This design was run with a modified .lib file in place of the original IHP SG13G2 PDK's. Gate delays, capacitances and power were changed (see the excerpt below), so these are not the results of the original IHP SG13G2. The PDK's .lef, .gds and wire RC files are unchanged.

--- src/rtl/board_uart_tx.sv ---
// rtl/board_uart_tx.sv - serialises a snapshot of a 3x3 game board as a 12-byte 8N1 UART frame
// Frame: nine cell characters, a winner character, then CR LF; tx is always a registered output.
module board_uart_tx #(
  parameter int CLKS_PER_BIT = 868
) (
  input  logic       clk,
  input  logic       reset,
  input  logic       start,
  input  logic [1:0] pos1,
  input  logic [1:0] pos2,
  input  logic [1:0] pos3,
  input  logic [1:0] pos4,
  input  logic [1:0] pos5,
  input  logic [1:0] pos6,
  input  logic [1:0] pos7,
  input  logic [1:0] pos8,
  input  logic [1:0] pos9,
  input  logic [1:0] winner,
  output logic       tx,
  output logic       busy,
  output logic       done
);

  localparam int BAUD_W = (CLKS_PER_BIT > 1) ? $clog2(CLKS_PER_BIT) : 1;
  localparam logic [BAUD_W-1:0] BAUD_LAST = BAUD_W'(CLKS_PER_BIT - 1);
  localparam logic [BAUD_W-1:0] BAUD_ONE  = BAUD_W'(1);
  localparam logic [3:0]        LAST_BYTE = 4'd11;

  typedef enum logic [1:0] {
    S_IDLE      = 2'd0,
    S_START_BIT = 2'd1,
    S_DATA_BITS = 2'd2,
    S_STOP_BIT  = 2'd3
  } state_t;

  state_t            state_q, state_d;
  logic              tx_q, tx_d;
  logic              busy_q, busy_d;
  logic              done_q, done_d;
  logic [3:0]        byte_idx_q, byte_idx_d;
  logic [2:0]        bit_cnt_q, bit_cnt_d;
  logic [BAUD_W-1:0] baud_q, baud_d;
  logic [19:0]       snap_q, snap_d;

  logic [19:0]       snap_in;
  logic [7:0]        cur_byte;
  logic              baud_wrap;

  function automatic logic [7:0] cell_char(input logic [1:0] c);
    case (c)
      2'b00:   cell_char = 8'h2E;
      2'b01:   cell_char = 8'h58;
      2'b10:   cell_char = 8'h4F;
      default: cell_char = 8'h3F;
    endcase
  endfunction

  function automatic logic [7:0] win_char(input logic [1:0] w);
    case (w)
      2'b00:   win_char = 8'h2D;
      2'b01:   win_char = 8'h31;
      2'b10:   win_char = 8'h32;
      default: win_char = 8'h44;
    endcase
  endfunction

  assign snap_in   = {winner, pos9, pos8, pos7, pos6, pos5, pos4, pos3, pos2, pos1};
  assign baud_wrap = (baud_q == BAUD_LAST);

  // Byte currently on the wire, looked up from the frozen snapshot.
  always_comb begin
    cur_byte = 8'h0A;
    case (byte_idx_q)
      4'd0:    cur_byte = cell_char(snap_q[1:0]);
      4'd1:    cur_byte = cell_char(snap_q[3:2]);
      4'd2:    cur_byte = cell_char(snap_q[5:4]);
      4'd3:    cur_byte = cell_char(snap_q[7:6]);
      4'd4:    cur_byte = cell_char(snap_q[9:8]);
      4'd5:    cur_byte = cell_char(snap_q[11:10]);
      4'd6:    cur_byte = cell_char(snap_q[13:12]);
      4'd7:    cur_byte = cell_char(snap_q[15:14]);
      4'd8:    cur_byte = cell_char(snap_q[17:16]);
      4'd9:    cur_byte = win_char(snap_q[19:18]);
      4'd10:   cur_byte = 8'h0D;
      default: cur_byte = 8'h0A;
    endcase
  end

  always_comb begin
    state_d    = state_q;
    tx_d       = tx_q;
    busy_d     = busy_q;
    done_d     = 1'b0;
    byte_idx_d = byte_idx_q;
    bit_cnt_d  = bit_cnt_q;
    baud_d     = baud_q;
    snap_d     = snap_q;

    case (state_q)
      S_IDLE: begin
        tx_d = 1'b1;
        if (start) begin
          state_d    = S_START_BIT;
          tx_d       = 1'b0;
          busy_d     = 1'b1;
          byte_idx_d = 4'd0;
          bit_cnt_d  = 3'd0;
          baud_d     = '0;
          snap_d     = snap_in;
        end
      end

      S_START_BIT: begin
        if (baud_wrap) begin
          baud_d    = '0;
          state_d   = S_DATA_BITS;
          bit_cnt_d = 3'd0;
          tx_d      = cur_byte[0];
        end else begin
          baud_d = baud_q + BAUD_ONE;
        end
      end

      S_DATA_BITS: begin
        if (baud_wrap) begin
          baud_d = '0;
          if (bit_cnt_q == 3'd7) begin
            state_d = S_STOP_BIT;
            tx_d    = 1'b1;
          end else begin
            bit_cnt_d = bit_cnt_q + 3'd1;
            tx_d      = cur_byte[bit_cnt_d];
          end
        end else begin
          baud_d = baud_q + BAUD_ONE;
        end
      end

      S_STOP_BIT: begin
        if (baud_wrap) begin
          baud_d = '0;
          if (byte_idx_q == LAST_BYTE) begin
            state_d = S_IDLE;
            tx_d    = 1'b1;
            busy_d  = 1'b0;
            done_d  = 1'b1;
          end else begin
            // Next start bit follows the stop bit with no idle gap.
            byte_idx_d = byte_idx_q + 4'd1;
            state_d    = S_START_BIT;
            tx_d       = 1'b0;
          end
        end else begin
          baud_d = baud_q + BAUD_ONE;
        end
      end

      default: begin
        state_d = S_IDLE;
        tx_d    = 1'b1;
        busy_d  = 1'b0;
      end
    endcase
  end

  always_ff @(posedge clk or negedge reset) begin
    if (!reset) begin
      state_q    <= S_IDLE;
      tx_q       <= 1'b1;
      busy_q     <= 1'b0;
      done_q     <= 1'b0;
      byte_idx_q <= 4'd0;
      bit_cnt_q  <= 3'd0;
      baud_q     <= '0;
      snap_q     <= 20'd0;
    end else begin
      state_q    <= state_d;
      tx_q       <= tx_d;
      busy_q     <= busy_d;
      done_q     <= done_d;
      byte_idx_q <= byte_idx_d;
      bit_cnt_q  <= bit_cnt_d;
      baud_q     <= baud_d;
      snap_q     <= snap_d;
    end
  end

  assign tx   = tx_q;
  assign busy = busy_q;
  assign done = done_q;

endmodule

--- config.mk ---
export PLATFORM = ihp-sg13g2
export DESIGN_NAME = board_uart_tx
export DESIGN_NICKNAME = d
export VERILOG_FILES = /design/src/rtl/board_uart_tx.sv
export SDC_FILE = /design/constraint.sdc
export NUM_CORES = 1
export LEC_CHECK = 0
export BUFFER_PORTS_ARGS = -buffer_cell sg13g2_buf_2
export CAP_MARGIN = 15
export CORE_MARGIN = 35
export CORE_UTILIZATION = 60
export CTS_BUF_LIST = sg13g2_buf_4 sg13g2_buf_8 sg13g2_buf_16
export CTS_CLUSTER_DIAMETER = 60
export CTS_CLUSTER_SIZE = 7
export DETAILED_ROUTE_END_ITERATION = 6
export LIB_FILES = /design/modified/sg13g2_stdcell_typ_1p20V_25C.lib
export PLACE_DENSITY_LB_ADDON = 0.1
export REMOVE_ABC_BUFFERS = 1
export SETUP_SLACK_MARGIN = 0.15
export SKIP_CTS_REPAIR_TIMING = 1
export SLEW_MARGIN = 40
export SYNTH_ARGS = -nofsm -noshare
export SYNTH_HDL_FRONTEND = slang
export SYNTH_SLANG_ARGS = --single-unit
--- constraint.sdc ---
create_clock -name clk -period 2.5 [get_ports clk]
set_input_delay 0.75 -clock clk [delete_from_list [all_inputs] [get_ports clk]]
set_output_delay 0.75 -clock clk [all_outputs]
set_load 0.01 [all_outputs]
--- ihp-sg13g2_excerpts/config.mk ---
# Excerpt of ihp-sg13g2/config.mk
# The design's config.mk overrides what is set with ?=.
export DONT_USE_CELLS += \
sg13g2_lgcp_1 \
sg13g2_sighold \
sg13g2_slgcp_1 \
sg13g2_dfrbp_2
export CORE_MARGIN ?= 17.5
export PLACE_DENSITY ?= 0.65
export MIN_ROUTING_LAYER    ?= Metal2
export MAX_ROUTING_LAYER    ?= Metal5
--- ihp-sg13g2_excerpts/tech.lef ---
# Excerpt of ihp-sg13g2/lef/sg13g2_tech.lef
LAYER Metal1
  TYPE ROUTING ;
  DIRECTION HORIZONTAL ;
  PITCH 0.42 ;
  WIDTH 0.16 ;
END Metal1
LAYER Metal2
  TYPE ROUTING ;
  DIRECTION VERTICAL ;
  PITCH 0.48 ;
  WIDTH 0.20 ;
END Metal2
LAYER Metal3
  TYPE ROUTING ;
  DIRECTION HORIZONTAL ;
  PITCH 0.42 ;
  WIDTH 0.20 ;
END Metal3
LAYER Metal4
  TYPE ROUTING ;
  DIRECTION VERTICAL ;
  PITCH 0.48 ;
  WIDTH 0.20 ;
END Metal4
LAYER Metal5
  TYPE ROUTING ;
  DIRECTION HORIZONTAL ;
  PITCH 0.42 ;
  WIDTH 0.20 ;
END Metal5
# Excerpt of ihp-sg13g2/lef/sg13g2_stdcell.lef
SITE CoreSite
  CLASS CORE ;
  SIZE 0.48 BY 3.78 ;
END CoreSite
--- ihp-sg13g2_excerpts/setRC.tcl ---
# Excerpt of ihp-sg13g2/setRC.tcl
# Resistance in kohm and capacitance in pF, per um of wire. Final timing uses extracted values instead.
set_layer_rc -layer Metal2 -resistance 2.53519E-03 -capacitance 1.69121E-04
set_layer_rc -layer Metal3 -resistance 1.54329E-03 -capacitance 1.82832E-04
set_layer_rc -layer Metal4 -resistance 6.31424E-04 -capacitance 1.66454E-04
set_layer_rc -layer Metal5 -resistance 6.84051E-04 -capacitance 8.57431E-05
set_wire_rc -signal -resistance 2.07259E-03 -capacitance 1.73072E-04
set_wire_rc -clock -resistance 2.48603E-03 -capacitance 1.44812E-04
--- ihp-sg13g2_excerpts/modified/cells.lib ---
/* modified .lib: these are not the original PDK's values */
/* Excerpt of the modified library that the flow read. It holds, for a selection of cell families,
   the type with the most instances after synthesis of run 1. It also covers part of the worst setup
   path after synthesis of run 1. Some of that path's arcs have their delay table, with only the
   index points near the path's slews and loads. Of an arc's conditions, only those that set its
   delay on the path are kept. The other tables are samples, cut to their first index points.
   Everything else is left out. */
/* /design/modified/sg13g2_stdcell_typ_1p20V_25C.lib (modified) */
library (sg13g2_stdcell_typ_1p20V_25C) {
  delay_model : table_lookup;
  capacitive_load_unit (1,pf);
  leakage_power_unit : "1pW";
  time_unit : "1ns";
  voltage_unit : "1V";
  input_threshold_pct_fall : 50;
  input_threshold_pct_rise : 50;
  nom_voltage : 1.2;
  output_threshold_pct_fall : 50;
  output_threshold_pct_rise : 50;
  slew_lower_threshold_pct_fall : 20;
  slew_lower_threshold_pct_rise : 20;
  slew_upper_threshold_pct_fall : 80;
  slew_upper_threshold_pct_rise : 80;
  power_lut_template (POWER_7x7ds1) {
    variable_1 : input_transition_time;
    variable_2 : total_output_net_capacitance;
  }
  lu_table_template (TIMING_DELAY_7x7ds1) {
    variable_1 : input_net_transition;
    variable_2 : total_output_net_capacitance;
  }
  power_lut_template (passive_POWER_7x1ds1) {
    variable_1 : input_transition_time;
  }
  cell (sg13g2_a22oi_1) {
    area : 10.8486;
    cell_leakage_power : 91.6509;
    pin (Y) {
      direction : "output";
      function : "!((A1*A2)+(B1*B2))";
      timing () {
        related_pin : "B1";
        timing_sense : negative_unate;
        timing_type : combinational;
        when : "(A1 * !A2)";
        cell_fall (TIMING_DELAY_7x7ds1) {
          index_1 ("0.0186, 0.0966");
          index_2 ("0.001, 0.0234, 0.039");
          values ( \
            "0.0565769, 0.190833, 0.282876", \
            "0.0937064, 0.244476, 0.337592" \
          );
        }
      }
    }
    pin (A1) {
      direction : "input";
      capacitance : 0.00341397;
    }
    pin (A2) {
      direction : "input";
      capacitance : 0.00340526;
    }
    pin (B1) {
      direction : "input";
      capacitance : 0.00334166;
    }
    pin (B2) {
      direction : "input";
      capacitance : 0.00331693;
    }
  }
  cell (sg13g2_and2_1) {
    area : 9.072;
    cell_leakage_power : 136.234;
    pin (X) {
      direction : "output";
      function : "(A*B)";
      timing () {
        related_pin : "A";
        timing_sense : positive_unate;
        timing_type : combinational;
        cell_rise (TIMING_DELAY_7x7ds1) {
          index_1 ("0.0186, 0.0966, 0.174");
          index_2 ("0.001, 0.0234");
          values ( \
            "0.0749162, 0.152643", \
            "0.111291, 0.190117", \
            "0.13516, 0.21492" \
          );
        }
      }
    }
    pin (A) {
      direction : "input";
      capacitance : 0.00185607;
    }
    pin (B) {
      direction : "input";
      capacitance : 0.00185137;
    }
  }
  cell (sg13g2_buf_2) {
    area : 9.072;
    cell_leakage_power : 214.223;
    pin (X) {
      direction : "output";
      function : "A";
      timing () {
        related_pin : "A";
        timing_sense : positive_unate;
        timing_type : combinational;
        cell_rise (TIMING_DELAY_7x7ds1) {
          index_1 ("0.0186, 0.0966");
          index_2 ("0.001, 0.0468");
          values ( \
            "0.0667213, 0.15018", \
            "0.111275, 0.19602" \
          );
        }
      }
    }
    pin (A) {
      direction : "input";
      capacitance : 0.00259307;
    }
  }
  cell (sg13g2_dfrbpq_1) {
    area : 48.9888;
    cell_leakage_power : 433.939;
    pin (Q) {
      direction : "output";
      function : "IQ";
      timing () {
        related_pin : "CLK";
        timing_sense : non_unate;
        timing_type : rising_edge;
        cell_fall (TIMING_DELAY_7x7ds1) {
          index_1 ("0.0186, 0.0966, 0.174");
          index_2 ("0.001, 0.0234");
          values ( \
            "0.269999, 0.365957", \
            "0.335815, 0.431993", \
            "0.38006, 0.476187" \
          );
        }
      }
    }
    pin (CLK) {
      direction : "input";
      capacitance : 0.0026035;
      internal_power () {
        rise_power (passive_POWER_7x1ds1) {
          index_1 ("0.0186, 0.0966");
          values ( \
            "0.0195528, 0.0188691" \
          );
        }
      }
    }
    pin (D) {
      direction : "input";
      capacitance : 0.00133444;
    }
    pin (RESET_B) {
      direction : "input";
      capacitance : 0.00478146;
    }
    ff (IQ,IQN) {
      clear : "RESET_B'";
      clocked_on : "CLK";
      next_state : "D";
    }
  }
  cell (sg13g2_inv_1) {
    area : 5.4432;
    cell_leakage_power : 39.692;
    pin (Y) {
      direction : "output";
      function : "!(A)";
      timing () {
        related_pin : "A";
        timing_sense : negative_unate;
        timing_type : combinational;
        cell_rise (TIMING_DELAY_7x7ds1) {
          index_1 ("0.0186, 0.0966");
          index_2 ("0.001, 0.0234");
          values ( \
            "0.0267341, 0.110366", \
            "0.0517834, 0.165593" \
          );
        }
      }
    }
    pin (A) {
      direction : "input";
      capacitance : 0.0025807;
    }
  }
  cell (sg13g2_mux2_1) {
    area : 18.144;
    cell_leakage_power : 160.12;
    pin (X) {
      direction : "output";
      function : "(!S*A0)+(S*A1)";
      timing () {
        related_pin : "A0";
        timing_sense : positive_unate;
        timing_type : combinational;
        cell_rise (TIMING_DELAY_7x7ds1) {
          index_1 ("0.0186, 0.0966, 0.174");
          index_2 ("0.001, 0.0234, 0.039");
          values ( \
            "0.115088, 0.217964, 0.282628", \
            "0.166823, 0.270183, 0.334988", \
            "0.202027, 0.306689, 0.371702" \
          );
        }
      }
      internal_power () {
        related_pin : "S";
        rise_power (POWER_7x7ds1) {
          index_1 ("0.0186, 0.0966");
          index_2 ("0.001, 0.0234, 0.039");
          values ( \
            "0.0105291, 0.0109705, 0.0110024", \
            "0.0104231, 0.0108422, 0.01091" \
          );
        }
      }
    }
    pin (A0) {
      direction : "input";
      capacitance : 0.00216883;
    }
    pin (A1) {
      direction : "input";
      capacitance : 0.00225;
    }
    pin (S) {
      direction : "input";
      capacitance : 0.00393924;
    }
  }
  cell (sg13g2_nand2_2) {
    area : 10.8864;
    pin (Y) {
      direction : "output";
      function : "!(A*B)";
      timing () {
        related_pin : "B";
        timing_sense : negative_unate;
        timing_type : combinational;
        cell_rise (TIMING_DELAY_7x7ds1) {
          index_1 ("0.0186, 0.0966, 0.174");
          index_2 ("0.001, 0.0468");
          values ( \
            "0.0260895, 0.0957442", \
            "0.0516991, 0.141514", \
            "0.0648714, 0.178129" \
          );
        }
      }
    }
    pin (A) {
      direction : "input";
      capacitance : 0.00592712;
    }
    pin (B) {
      direction : "input";
      capacitance : 0.00605592;
    }
  }
  cell (sg13g2_nand3_1) {
    area : 9.072;
    cell_leakage_power : 62.7731;
    pin (Y) {
      direction : "output";
      function : "!(A*B*C)";
    }
    pin (A) {
      direction : "input";
      capacitance : 0.00305256;
    }
    pin (B) {
      direction : "input";
      capacitance : 0.00319006;
    }
    pin (C) {
      direction : "input";
      capacitance : 0.00315792;
    }
  }
  cell (sg13g2_nor2_1) {
    area : 7.2576;
    cell_leakage_power : 74.6312;
    pin (Y) {
      direction : "output";
      function : "!(A+B)";
    }
    pin (A) {
      direction : "input";
      capacitance : 0.0026758;
    }
    pin (B) {
      direction : "input";
      capacitance : 0.00256877;
    }
  }
  cell (sg13g2_nor4_2) {
    area : 21.7728;
    pin (Y) {
      direction : "output";
      function : "!(A+B+C+D)";
      timing () {
        related_pin : "A";
        timing_sense : negative_unate;
        timing_type : combinational;
        cell_rise (TIMING_DELAY_7x7ds1) {
          index_1 ("0.0186, 0.0966");
          index_2 ("0.001, 0.0468");
          values ( \
            "0.175702, 0.61006", \
            "0.215923, 0.65115" \
          );
        }
      }
    }
    pin (A) {
      direction : "input";
      capacitance : 0.00506781;
    }
    pin (B) {
      direction : "input";
      capacitance : 0.0050311;
    }
    pin (C) {
      direction : "input";
      capacitance : 0.00499141;
    }
    pin (D) {
      direction : "input";
      capacitance : 0.00486989;
    }
  }
  cell (sg13g2_o21ai_1) {
    area : 9.072;
    cell_leakage_power : 167.165;
    pin (Y) {
      direction : "output";
      function : "!((A1+A2)*B1)";
      timing () {
        related_pin : "A1";
        timing_sense : negative_unate;
        timing_type : combinational;
        cell_rise (TIMING_DELAY_7x7ds1) {
          index_1 ("0.0966, 0.174, 0.3294");
          index_2 ("0.001, 0.0234");
          values ( \
            "0.176394, 0.473659", \
            "0.210685, 0.524965", \
            "0.259333, 0.618864" \
          );
        }
      }
      internal_power () {
        related_pin : "B1";
        rise_power (POWER_7x7ds1) {
          index_1 ("0.0186, 0.0966");
          index_2 ("0.001, 0.0234, 0.039");
          values ( \
            "0.00257195, 0.00335189, 0.00334031", \
            "0.00233903, 0.00299344, 0.00305262" \
          );
        }
      }
    }
    pin (A1) {
      direction : "input";
      capacitance : 0.00380985;
    }
    pin (A2) {
      direction : "input";
      capacitance : 0.00377488;
    }
    pin (B1) {
      direction : "input";
      capacitance : 0.00362688;
    }
  }
  cell (sg13g2_or2_1) {
    area : 9.072;
    cell_leakage_power : 103.406;
    pin (X) {
      direction : "output";
      function : "(A+B)";
      timing () {
        related_pin : "A";
        timing_sense : positive_unate;
        timing_type : combinational;
        cell_fall (TIMING_DELAY_7x7ds1) {
          index_1 ("0.0186, 0.0966");
          index_2 ("0.001, 0.0234, 0.039");
          values ( \
            "0.151147, 0.256523, 0.315249", \
            "0.199003, 0.30572, 0.364497" \
          );
        }
      }
    }
    pin (A) {
      direction : "input";
      capacitance : 0.00214781;
    }
    pin (B) {
      direction : "input";
      capacitance : 0.00199849;
    }
  }
  cell (sg13g2_xnor2_1) {
    area : 14.5152;
    cell_leakage_power : 134.389;
    pin (Y) {
      direction : "output";
      function : "!(A^B)";
      timing () {
        related_pin : "A";
        timing_sense : non_unate;
        timing_type : combinational;
        cell_rise (TIMING_DELAY_7x7ds1) {
          index_1 ("0.0186, 0.0966");
          index_2 ("0.001, 0.0234, 0.039");
          values ( \
            "0.0788743, 0.270302, 0.400703", \
            "0.11881, 0.316945, 0.447875" \
          );
        }
      }
    }
    pin (A) {
      direction : "input";
      capacitance : 0.00432878;
    }
    pin (B) {
      direction : "input";
      capacitance : 0.003918;
    }
  }
}
# results with the modified .lib
Yosys cells after proc, flatten, opt, wreduce, memory -nomap -nowiden
Cells that the tools add are included.
W data, S select, Z words.
- $lt $le $gt $ge: 1
- $add $sub $neg: 3
- shift operators: 0
- reduce and logical (&&, ||, !) cells: 21
- div/mod/pow operators: 0
- equal/unequal tests: 44
- $mul: 0
- bitwise operators: 0
- multiplexer cells: 45
- operators by type and width (operator ; number):
    $pmux W7 S3 ; 10
    $pmux W8 S11 ; 1
    $eq A2 B2 Y1 const B ; 12
    $eq A2 B1 Y1 const B ; 11
    $logic_not A2 Y1 ; 11
    $mux W10 ; 2
    $pmux W10 S2 ; 1
    $eq A4 B3 Y1 const B ; 4
    $eq A4 B4 Y1 const B ; 4
    $ne A2 B2 Y1 const B ; 8
    $mux W1 ; 13
    $mux W3 ; 4
    $mux W4 ; 3
    $add A10 B1 Y10 const B ; 1
    $eq A10 B10 Y1 const B ; 1
    $mux W2 ; 5
    $reduce_and A5 Y1 ; 2
    $pmux W3 S3 ; 1
    $eq A4 B2 Y1 const B ; 2
    $pmux W2 S4 ; 1
    $pmux W4 S2 ; 1
    $reduce_and A4 Y1 ; 2
    $add A4 B1 Y4 const B ; 1
    $eq A4 B1 Y1 const B ; 1
    12 further kinds ; 12
- bits of input ports: 23
- memory bits (read-only): 0
- bits in registers: 42
- RAM bits: 0
- memories: 0
- bits in latches: 0

Logic depth before layout (Yosys ltp)
Gate-level depths: netlist of run 1.
- word-level depth: 8
- mapped depth: 9
- gate-level depth less buffers: 7

Worst setup path after synthesis of run 1
OpenSTA, ideal clock, no wires.
- path kind: register to register
- start: register baud_q[2]
- end: register bit_cnt_q[1]
- period minus slack after synthesis: 1.855 ns
- path slack: 0.645 ns
- data arrival time: 1.608 ns
- cell stages (with the launch flop): 8
- required time: 2.253 ns
- cell sequence: dfrbpq_1 > or2_1 > nor4_2 > nand2_2 > nand2_2 > a22oi_1 > o21ai_1 > o21ai_1
- word-level cells in the longest chain between the ends: 3
- RTL lines (item ; line ; RTL):
    start: declaration ; 42 ; logic [BAUD_W-1:0] baud_q, baud_d;
    start signal: assignment ; 183 ; baud_q <= baud_d;
    $eq A10 B10 Y1 * ; 68 ; assign baud_wrap = (baud_q == BAUD_LAST);
    $ne A2 B2 Y1 (no line) ; n/a ;
    $reduce_and A5 Y1 (no line) * ; n/a ;
    end signal: assignment ; 182 ; bit_cnt_q <= bit_cnt_d;
    end: declaration ; 41 ; logic [2:0] bit_cnt_q, bit_cnt_d;
Mark *: on every way between the ends. The rest lies on a longest branch, timed or not.
A chain may end at the register's enable or synchronous reset.

Worst setup path in the final report of run 1
- start: register byte_idx_q[0]
- end: register tx_q (netlist: tx)
- word-level cells in the longest chain between the ends: 7
- RTL lines (item ; line ; RTL):
    start: declaration ; 40 ; logic [3:0] byte_idx_q, byte_idx_d;
    start signal: assignment ; 181 ; byte_idx_q <= byte_idx_d;
    $eq A4 B4 Y1, or another cell as far along ; 73 ; case (byte_idx_q)
    $pmux W8 S11 ; 73 ;
    $bmux W1 S3 ; 132 ; tx_d = cur_byte[bit_cnt_d];
    $mux W1 (not written as such) ; 132 ;
    $mux W1 ; 127 ; if (bit_cnt_q == 3'd7) begin
    $mux W1 ; 125 ; if (baud_wrap) begin
    $pmux W1 S4 * ; 99 ; case (state_q)
    end signal: assignment ; 178 ; tx_q <= tx_d;
    end: declaration ; 37 ; logic tx_q, tx_d;
Mark *: on every way between the ends. The rest lies on a longest branch, timed or not. The select of a mux whose other input is x is not followed.

The excerpt's cells in the synthesized netlist of run 1
- instances and area (cell ; number ; area (um2)):
    dfrbpq_1 ; 42 ; 2057.5
    o21ai_1 ; 31 ; 281.2
    mux2_1 ; 25 ; 453.6
    nand3_1 ; 23 ; 208.7
    nor2_1 ; 23 ; 166.9
    inv_1 ; 11 ; 59.9
    a22oi_1 ; 10 ; 108.5
    xnor2_1 ; 9 ; 130.6
    buf_2 ; 6 ; 54.4
    and2_1 ; 5 ; 45.4
    or2_1 ; 5 ; 45.4
    nand2_2 ; 2 ; 21.8
    nor4_2 ; 1 ; 21.8
    other types (22) ; 114 ; 1161.2
    all cells ; 307 ; 4816.9

Cell delays on the worst setup path before layout of run 1
OpenSTA, ideal clock, no wires.
- path kind: register to register
- launch clock arrival: 0.0000 ns
- arcs (cell ; arc ; transitions ; input slew (ns) ; output load (pF) ; arc delay (ns)):
    dfrbpq_1 ; CLK->Q ; rise->fall ; 0.0000 ; 0.0143 ; 0.3111
    or2_1 ; A->X ; fall->fall ; 0.0919 ; 0.0074 ; 0.2264
    nor4_2 ; A->Y ; fall->rise ; 0.0676 ; 0.0258 ; 0.4364
    nand2_2 ; B->Y ; rise->fall ; 0.4367 ; 0.0127 ; 0.1513
    nand2_2 ; B->Y ; fall->rise ; 0.1043 ; 0.0035 ; 0.0580
    a22oi_1 ; B1->Y ; rise->fall ; 0.0395 ; 0.0059 ; 0.0970
    o21ai_1 ; A1->Y ; fall->rise ; 0.1034 ; 0.0037 ; 0.2158
    o21ai_1 ; B1->Y ; rise->fall ; 0.1478 ; 0.0013 ; 0.1121
- data arrival time: 1.6081 ns
- required time: 2.2526 ns
- path slack: 0.6446 ns

# results with the modified .lib
==> results.yml, run 1 <==
status:
  status: "finished, final reports clean"
floorplan:
  ios: 26
  nWellTaps: 0
  num_rows: 22
  coreArea_sq_um: 7420
  die_h_microns: 160
  die_x_microns: 160
  dieArea_sq_um: 25500
  initial_core_util: 0.649
synthesis:
  yosys_warnings: 1
  yosysSeqAreaShare: 0.427
  synth_seq_cells: 42
  synth.distinct_cells: 35
  syn_area_per_cell_sq_um: 15.7
  synth_area_sq_um: 4820
  syn_inst: 307
routing:
  metal3_wirelength_microns: 4600
  first_pass_iters: 4
  num_vias: 2391
  route.detailed.wl_per_inst_microns: 25.6
  drc: 0
  via_per_inst: 6.62
  ant_nets: 0
  drtIter0Drc: 160
  totalWireLength_microns: 9230
  wl_metal2_microns: 4130
  top_layer: "Metal5"
  wl_metal4_microns: 497
grt:
  antenna_found_initial: 0
  grt_overflow: 0
  grt_pass1_wl_microns: 14800
  track_usage: 0.0487
  grt_pass1_vias: 2446
  grt_max_degree: 9
cts:
  cts_inserted_buffers: 9
  cts_sinks: 42
  cts-root-buf: "buf_4"
  insertion_delay_ps: 280
  cts_tree: "done"
  ctsHtreeMaxLevel: 3
  clock_path_buffers: 2
  clk_pin_slew_ps: 50
sta:
  drv_fanout: 0
  setup_viol: 0
  hold_viol_final: 0
  tightest_slew_ps: 333
  skew_ps: 6.07
  maxSlewHeadroom: 0.867
  max_freq_ghz: 0.455
  final-max-slew-violation-count: 0
  timing.final.crit_period_ps: 2200
  finalCritPeriodShare: 0.878
  rsz0062_at_grt: "no"
  fin_tns_setup_ps: 0
layout:
  final_common_cell: "dfrbpq_1"
  final_cells: 361
  layout.cells.most_common_list: "dfrbpq_1, o21ai_1, buf_2"
  area_growth_pct: 9.11
  diodes: 0
  fin_nets: 380
  drive_gt1_frac: 0.141
hold_path:
  hp-start: "tx"
  hold_class: "reg2reg"
critical_path:
  critPathMaxFanout: 7
  cp-endpoint: "tx"
  r2r_slack_ps: 300
  startpoint: "byte_idx_q[0]"
  cp_top_family: "compound AO/OA/AOI/OAI gates"
  cp_slowest_cell: "dfrbpq_1"
  cp_slowest_stage_delay_ps: 440
  path_buf_inv: 1
  setup.worst_path.start_class: "flip-flop"
  crit_cells: 8
  r2r_cells: 8
  cp_common_cell: "o21ai_1"
  crit_chain: "buf_1, nor2_1, a22oi_1, nand2b_1, nand4_1, o21ai_1, a221oi_1, o21ai_1"
  critPathKind: "reg2reg"
  required_ps: 2520
  r2r-end: "tx"
  end_kind: "flip-flop"
  critPathArrivalTime_ps: 2210
  r2r_start: "byte_idx_q[0]"
pwr:
  p_leak_nw: 166
  power_density_nw_per_um2: 361
  peakVddDrop_mv: 4.48
placement:
  gp_congestion: 0.489
  dp_cells: 342
  io_buffers: 25
  hpwl_microns: 7390
job:
  max_cap_violations: 0
==> registers in the layout, indices dropped and copies added, names as in the netlist <==
name	flops
baud_q	10
bit_cnt_q	3
busy	1
byte_idx_q	4
done	1
snap_q	20
state_q	2
tx	1
==> worst min-delay path by stage <==
stage,end,cells past startpoint
after floorplan,tx,2
after global placement,tx,2
after detailed placement,tx,2
after CTS,tx,2
after global routing,tx,2
final,tx,2
==> metrics by stage <==
stage / total power [W] / util / setup WS (ps) / hold slack [ps] / cell area [sq um]
3_5_place_dp: 0.00159 / 0.680 / 303 / 513 / 5050
6_report: 0.00190 / 0.708 / 304 / 543 / 5260
2_1_floorplan: 0.00157 / - / 295 / 470 / 4610
4_1_cts: 0.00190 / 0.702 / 260 / 538 / 5210
5_1_grt: 0.00193 / 0.708 / 184 / 584 / 5260
3_3_place_gp: 0.00159 / 0.680 / 302 / 500 / 5050
==> cell families after synthesis <==
kind of cell    Yosys count  share of synthesized area
compound gates           55                      0.111
xor+xnor                 14                     0.0422
buf+inv                  30                     0.0561
flops                    42                      0.427
mux                      25                     0.0942
simple gates            141                      0.269
==> cell usage after synthesis <==
| master | count | area (sq um) |
|---|---|---|
| nor2b_2 | 2 | 25.4 |
| a21oi_1 | 10 | 90.7 |
| mux2_1 | 25 | 454 |
| nand2b_1 | 12 | 109 |
| xnor2_1 | 9 | 131 |
| nor4_2 | 1 | 21.8 |
| nand4_1 | 6 | 65.3 |
| nand3b_1 | 5 | 63.5 |
| and2_1 | 5 | 45.4 |
| nor4_1 | 9 | 98.0 |
| buf_2 | 6 | 54.4 |
| nand2b_2 | 1 | 14.5 |
| nor3_1 | 11 | 99.8 |
| buf_1 | 6 | 43.5 |
| dfrbpq_1 | 42 | 2060 |
| and4_1 | 1 | 14.5 |
| nand2_1 | 23 | 167 |
| inv_2 | 1 | 7.26 |
| nand3_1 | 23 | 209 |
| or2_1 | 5 | 45.4 |
| xor2_1 | 5 | 72.6 |
| nand2_2 | 2 | 21.8 |
| nor2_1 | 23 | 167 |
| a221oi_1 | 2 | 29.0 |
| and3_1 | 1 | 12.7 |
| buf_8 | 2 | 47.2 |
| or4_1 | 2 | 29.0 |
| a21o_1 | 2 | 25.4 |
| or2_2 | 1 | 10.9 |
| a22oi_1 | 10 | 108 |
| nor2b_1 | 5 | 45.4 |
| nor2_2 | 3 | 32.7 |
| o21ai_1 | 31 | 281 |
| inv_1 | 11 | 59.9 |
| buf_4 | 4 | 58.1 |
==> worst register-to-register path: stages, from the launching register on <==
cell and delay [ps]:
dfrbpq_1 440, buf_1 240, nor2_1 230, a22oi_1 180, nand2b_1 120, nand4_1 110, o21ai_1 240, a221oi_1 180
o21ai_1 200
==> per-layer routing <==
metal / up-vias / track usage
Metal5: - / 0
Metal1: 1220 / -
Metal3: 104 / 0.0890
Metal4: 2 / 0
Metal2: 1065 / 0.108
==> where the power goes <==
part           internal [W]  switching [W]
combinational     0.0000135      0.0000112
clock              0.000181       0.000147
sequential          0.00154              0
==> cell type report <==
type,instances,area (sq um)
inverters,12,67.1
fillers,354,2170
clock inverters,6,32.7
repair buffers,57,466
flip-flops and latches,42,2060
clock buffers,9,131
multi-input cells,235,2500
(Power assumes the default switching activity.)
==> run 2: changes to the inputs <==
- ABC_AREA: unset -> 1
# results with the modified .lib
==> results.yml, run 2 <==
cts:
  cts_inserted_buffers: 9
  clock_path_buffers: 2
  cts_tree: "done"
  insertion_delay_ps: 280
  cts_sinks: 42
  ctsHtreeMaxLevel: 3
  clk_pin_slew_ps: 50
  cts-root-buf: "buf_4"
routing:
  first_pass_iters: 4
  drtIter0Drc: 119
  drc: 0
  ant_nets: 0
  via_per_inst: 5.40
  route.detailed.wl_per_inst_microns: 19.9
  totalWireLength_microns: 8770
  num_vias: 2382
critical_path:
  critPathMaxFanout: 8
  r2r_start: "state_q[0]"
  r2r_cells: 7
  r2r-end: "bit_cnt_q[0]"
  startpoint: "state_q[0]"
  cp_slowest_stage_delay_ps: 430
  critPathArrivalTime_ps: 1960
  required_ps: 2580
  r2r_slack_ps: 620
  setup.worst_path.start_class: "flip-flop"
  critPathKind: "reg2reg"
  cp_slowest_cell: "dfrbpq_1"
  path_buf_inv: 2
  crit_chain: "nor2_1, inv_1, nand2_2, o21ai_1, inv_2, nand2b_1, nand2_1"
  cp_top_family: "flip-flops"
  end_kind: "flip-flop"
floorplan:
  dieArea_sq_um: 26100
  die_h_microns: 161
  die_x_microns: 161
  nWellTaps: 0
  initial_core_util: 0.633
  ios: 26
  num_rows: 23
  coreArea_sq_um: 7930
pwr:
  p_leak_nw: 174
  peakVddDrop_mv: 3.44
  power_density_nw_per_um2: 351
placement:
  io_buffers: 25
  gp_congestion: 0.481
  hpwl_microns: 7120
  dpl_worst_slack_ps: 551
  dp_cells: 426
sta:
  fin_tns_setup_ps: 0
  worst_slack_ps: 619
  setup_viol: 0
  final-max-slew-violation-count: 0
  tightest_slew_ps: 441
  timing.final.crit_period_ps: 1880
  drv_fanout: 0
  maxSlewHeadroom: 0.824
  max_freq_ghz: 0.532
  skew_ps: 9.01
  finalCritPeriodShare: 0.753
  hold_viol_final: 0
  rsz0062_at_grt: "no"
layout:
  largest_register_ffs: 20
  regMostFlops: "snap_q"
  fin_nets: 460
  area_growth_pct: 9.26
  diodes: 0
  final_common_cell: "nand2_1"
  final_cells: 441
  top_regs: "snap_q (20), baud_q (10), byte_idx_q (4)"
  layout.cells.most_common_list: "nand2_1, inv_1, dfrbpq_1"
  drive_gt1_frac: 0.125
grt:
  grt_pass1_vias: 2493
  grt_max_degree: 9
  grt_overflow: 0
  antenna_found_initial: 0
  track_usage: 0.0469
  grt_pass1_wl_microns: 14200
synthesis:
  synth_top_cell_by_area: "dfrbpq_1"
  yosysSeqAreaShare: 0.410
  syn_inst: 392
  synth_area_sq_um: 5020
  yosys_warnings: 1
  ys.flop_type: "dfrbpq_1"
  synthTopCellsByCount: "nand2_1, inv_1, dfrbpq_1"
  synth_top_area_frac: 0.410
  synth.distinct_cells: 23
  syn_area_per_cell_sq_um: 12.8
  synth_most_common_cell: "nand2_1"
  synth_seq_cells: 42
  yosys-top-cells-area: "dfrbpq_1, nand2_1, inv_1"
status:
  status: "finished, final reports clean"
hold_path:
  hold_class: "reg2reg"
  hp-start: "tx"
  holdPathEnd: "tx"
  holdPathStages: 2
job:
  max_cap_violations: 0
==> run 2: changes by cell type in the layout (fill, tap and decap cells not counted), sizes merged, moves of 6 or more <==
cell / change
o21ai: -21
buf: -20
nor4: -8
or2: -6
nor2b: -7
nand2b: +6
nor3: -8
nand3: +12
inv: +57
a22oi: -10
mux2: -9
nor2: +6
nand2: +105
==> run 2: layout make-up <==
class | count | area [sq um]
multi-input combinational | 278 | 2540
timing repair buffer | 37 | 323
inverter | 69 | 401
clock inverter | 6 | 32.7
fill | 416 | 2450
sequential | 42 | 2060
clock buffer | 9 | 131
==> run 2: worst max-delay path by stage <==
| stage | to | depth (start not counted) |
|---|---|---|
| floorplan | baud_q[7] | 5 |
| global placement | baud_q[9] | 9 |
| detailed placement | snap_q[1] | 6 |
| CTS | snap_q[1] | 6 |
| global route | snap_q[1] | 6 |
| finish | bit_cnt_q[0] | 7 |
==> run 2: cell families after synthesis <==
| kind of cell | count (synthesis) | synth area share |
|---|---|---|
| and+or+nand+nor | 226 | 0.363 |
| AOI/OAI and AO/OA | 21 | 0.0419 |
| buffers and inverters | 72 | 0.0842 |
| DFF | 42 | 0.410 |
| xor gates and xnor gates | 15 | 0.0434 |
| muxes | 16 | 0.0578 |
==> run 2: routing by layer <==
metal / part of all wire / vias up / wire, microns / global-route usage
Metal1: - / 1343 / - / -
Metal2: 0.51 / 1025 / 4480 / 0.108
Metal3: 0.48 / 14 / 4210 / 0.0823
Metal4: 0.0094 / 0 / 82 / 0
Metal5: 0 / - / 0 / 0
==> run 2: report_power, final <==
part / switching, W / internal, W / total (W)
logic: 0.0000112 / 0.0000143 / 0.0000255
registers: 0 / 0.00156 / 0.00156
clock network: 0.000153 / 0.000181 / 0.000335
==> run 2: tightest hold or removal path, stage by stage, from the launching register on <==
cell      delay, ps
dfrbpq_1        340
nand3_1          60
nand2_1          50
==> run 2: stage by stage <==
step	hold WS, ps	total power, W	cell area (sq um)	utilization
after floorplan	439	0.00159	5000	-
after global placement	476	0.00161	5320	0.671
after detailed placement	481	0.00161	5320	0.671
after CTS	509	0.00193	5480	0.692
after global routing	522	0.00195	5480	0.692
final	503	0.00192	5480	0.692
==> run 3: changes to the inputs <==
- clock period: 2.5 -> 1.8 ns (I/O delays scaled with it)
# results with the modified .lib
==> results.yml, run 3 (same netlist as run 2, synthesis figures left out) <==
status:
  status: "finished, final reports clean"
critical_path:
  cp_top_family: "simple AND/OR/NAND/NOR gates"
  cp_slowest_cell: "dfrbpq_2"
  setup.worst_path.start_class: "flip-flop"
  crit_cells: 15
  critPathKind: "reg2reg"
  r2r_slack_ps: 60
  r2r-end: "tx"
  path_buf_inv: 4
  cp_common_cell: "nand2_2"
  startpoint: "byte_idx_q[0]"
  cp-endpoint: "tx"
  critPathArrivalTime_ps: 1830
  crit_chain: "buf_2, nand2_2, nor2_2, buf_2, nand2_2, nand3_1, nand2_1, nand2b_1, inv_2, nand2_2, nand2_2, inv_2, nand2_2, nand2_2, nand2_1"
  r2r_cells: 15
  critPathMaxFanout: 4
  r2r_start: "byte_idx_q[0]"
  end_kind: "flip-flop"
  cp_slowest_stage_delay_ps: 380
  required_ps: 1890
pwr:
  power_density_nw_per_um2: 450
  peakVddDrop_mv: 3.66
  p_leak_nw: 152
placement:
  io_buffers: 25
  hpwl_microns: 7360
  dpl_worst_slack_ps: 57.6
  dp_cells: 437
  gp_congestion: 0.482
grt:
  antenna_found_initial: 0
  grt_pass1_wl_microns: 14400
  grt_pass1_vias: 2500
  grt_overflow: 0
  grt_max_degree: 9
  track_usage: 0.0474
layout:
  fin_nets: 499
  area_growth_pct: 18.2
  final_cells: 480
  drive_gt1_frac: 0.227
  layout.cells.most_common_list: "nand2_1, inv_1, buf_1"
  final_common_cell: "nand2_1"
  regMostFlops: "snap_q"
  largest_register_ffs: 20
  top_regs: "snap_q (20), baud_q (10), byte_idx_q (4)"
  diodes: 0
sta:
  maxSlewHeadroom: 0.892
  skew_ps: 11.3
  final-max-slew-violation-count: 0
  tightest_slew_ps: 271
  drv_fanout: 0
  timing.final.crit_period_ps: 1740
  finalCritPeriodShare: 0.967
  hold_viol_final: 0
  rsz0062_at_grt: "yes"
  setup_viol: 0
  max_freq_ghz: 0.574
  worst_slack_ps: 59.1
floorplan:
  die_h_microns: 161
  num_rows: 23
  dieArea_sq_um: 26100
  die_x_microns: 161
  nWellTaps: 0
  coreArea_sq_um: 7930
  ios: 26
  initial_core_util: 0.633
cts:
  cts-root-buf: "buf_4"
  ctsHtreeMaxLevel: 3
  cts_tree: "done"
  cts_inserted_buffers: 9
  insertion_delay_ps: 280
  cts_sinks: 42
  clock_path_buffers: 2
  clk_pin_slew_ps: 60
routing:
  totalWireLength_microns: 9770
  ant_nets: 0
  num_vias: 2657
  route.detailed.wl_per_inst_microns: 20.4
  wl_metal2_microns: 5050
  wl_metal4_microns: 334
  drc: 0
  first_pass_iters: 4
  via_per_inst: 5.54
  drtIter0Drc: 119
  metal3_wirelength_microns: 4380
hold_path:
  hold_class: "reg2reg"
  holdPathStages: 2
job:
  max_cap_violations: 0
## run 3: changes by cell type in the layout (fill, tap and decap cells not counted), sizes merged
cell | before | now
buf | 46 | 85
## run 3: metrics by stage
stage               TNS (ps)  area [sq um]  power, W  utilization  hold slack [ps]
global route           -11.2          5930   0.00272        0.748              494
finish                     0          5930   0.00267        0.748              500
floorplan                  0          5000   0.00221            -              439
detailed placement         0          5400   0.00224        0.681              474
CTS                        0          5560   0.00268        0.701              503
global placement           0          5400   0.00224        0.681              471
## run 3: worst min path at each step
stage	from	to
after CTS	tx	tx
after floorplan	tx	tx
after global routing	pos2[1]	snap_q[3]
after global placement	tx	tx
after detailed placement	tx	tx
final	tx	tx
## run 3: worst reg2reg max path, stage delays in order, from the launching register on
cell and delay [ps]:
dfrbpq_2 380, buf_2 140, nand2_2 110, nor2_2 210, buf_2 170, nand2_2 50
nand3_1 40, nand2_1 70, nand2b_1 110, inv_2 50, nand2_2 50, nand2_2 30
inv_2 40, nand2_2 40, nand2_2 50, nand2_1 30
## run 3: cell type report
type | instances | area [sq um]
Sequential cell | 42 | 2080
Timing Repair Buffer | 76 | 613
Clock inverter | 6 | 32.7
Clock buffer | 9 | 131
Multi-Input combinational cell | 278 | 2670
Fill cell | 377 | 2000
Inverter | 69 | 414
## run 3: per-layer routing
metal / share of wire / up-vias / global-route usage
Metal3: 0.45 / 76 / 0.0826
Metal2: 0.52 / 1163 / 0.109
Metal5: 0 / - / 0
Metal1: - / 1418 / -
Metal4: 0.034 / 0 / 0
## run 3: power breakdown
part           total (W)  internal [W]  switching, W
registers        0.00217       0.00217             0
logic          0.0000368     0.0000204     0.0000163
clock network   0.000461      0.000252      0.000208
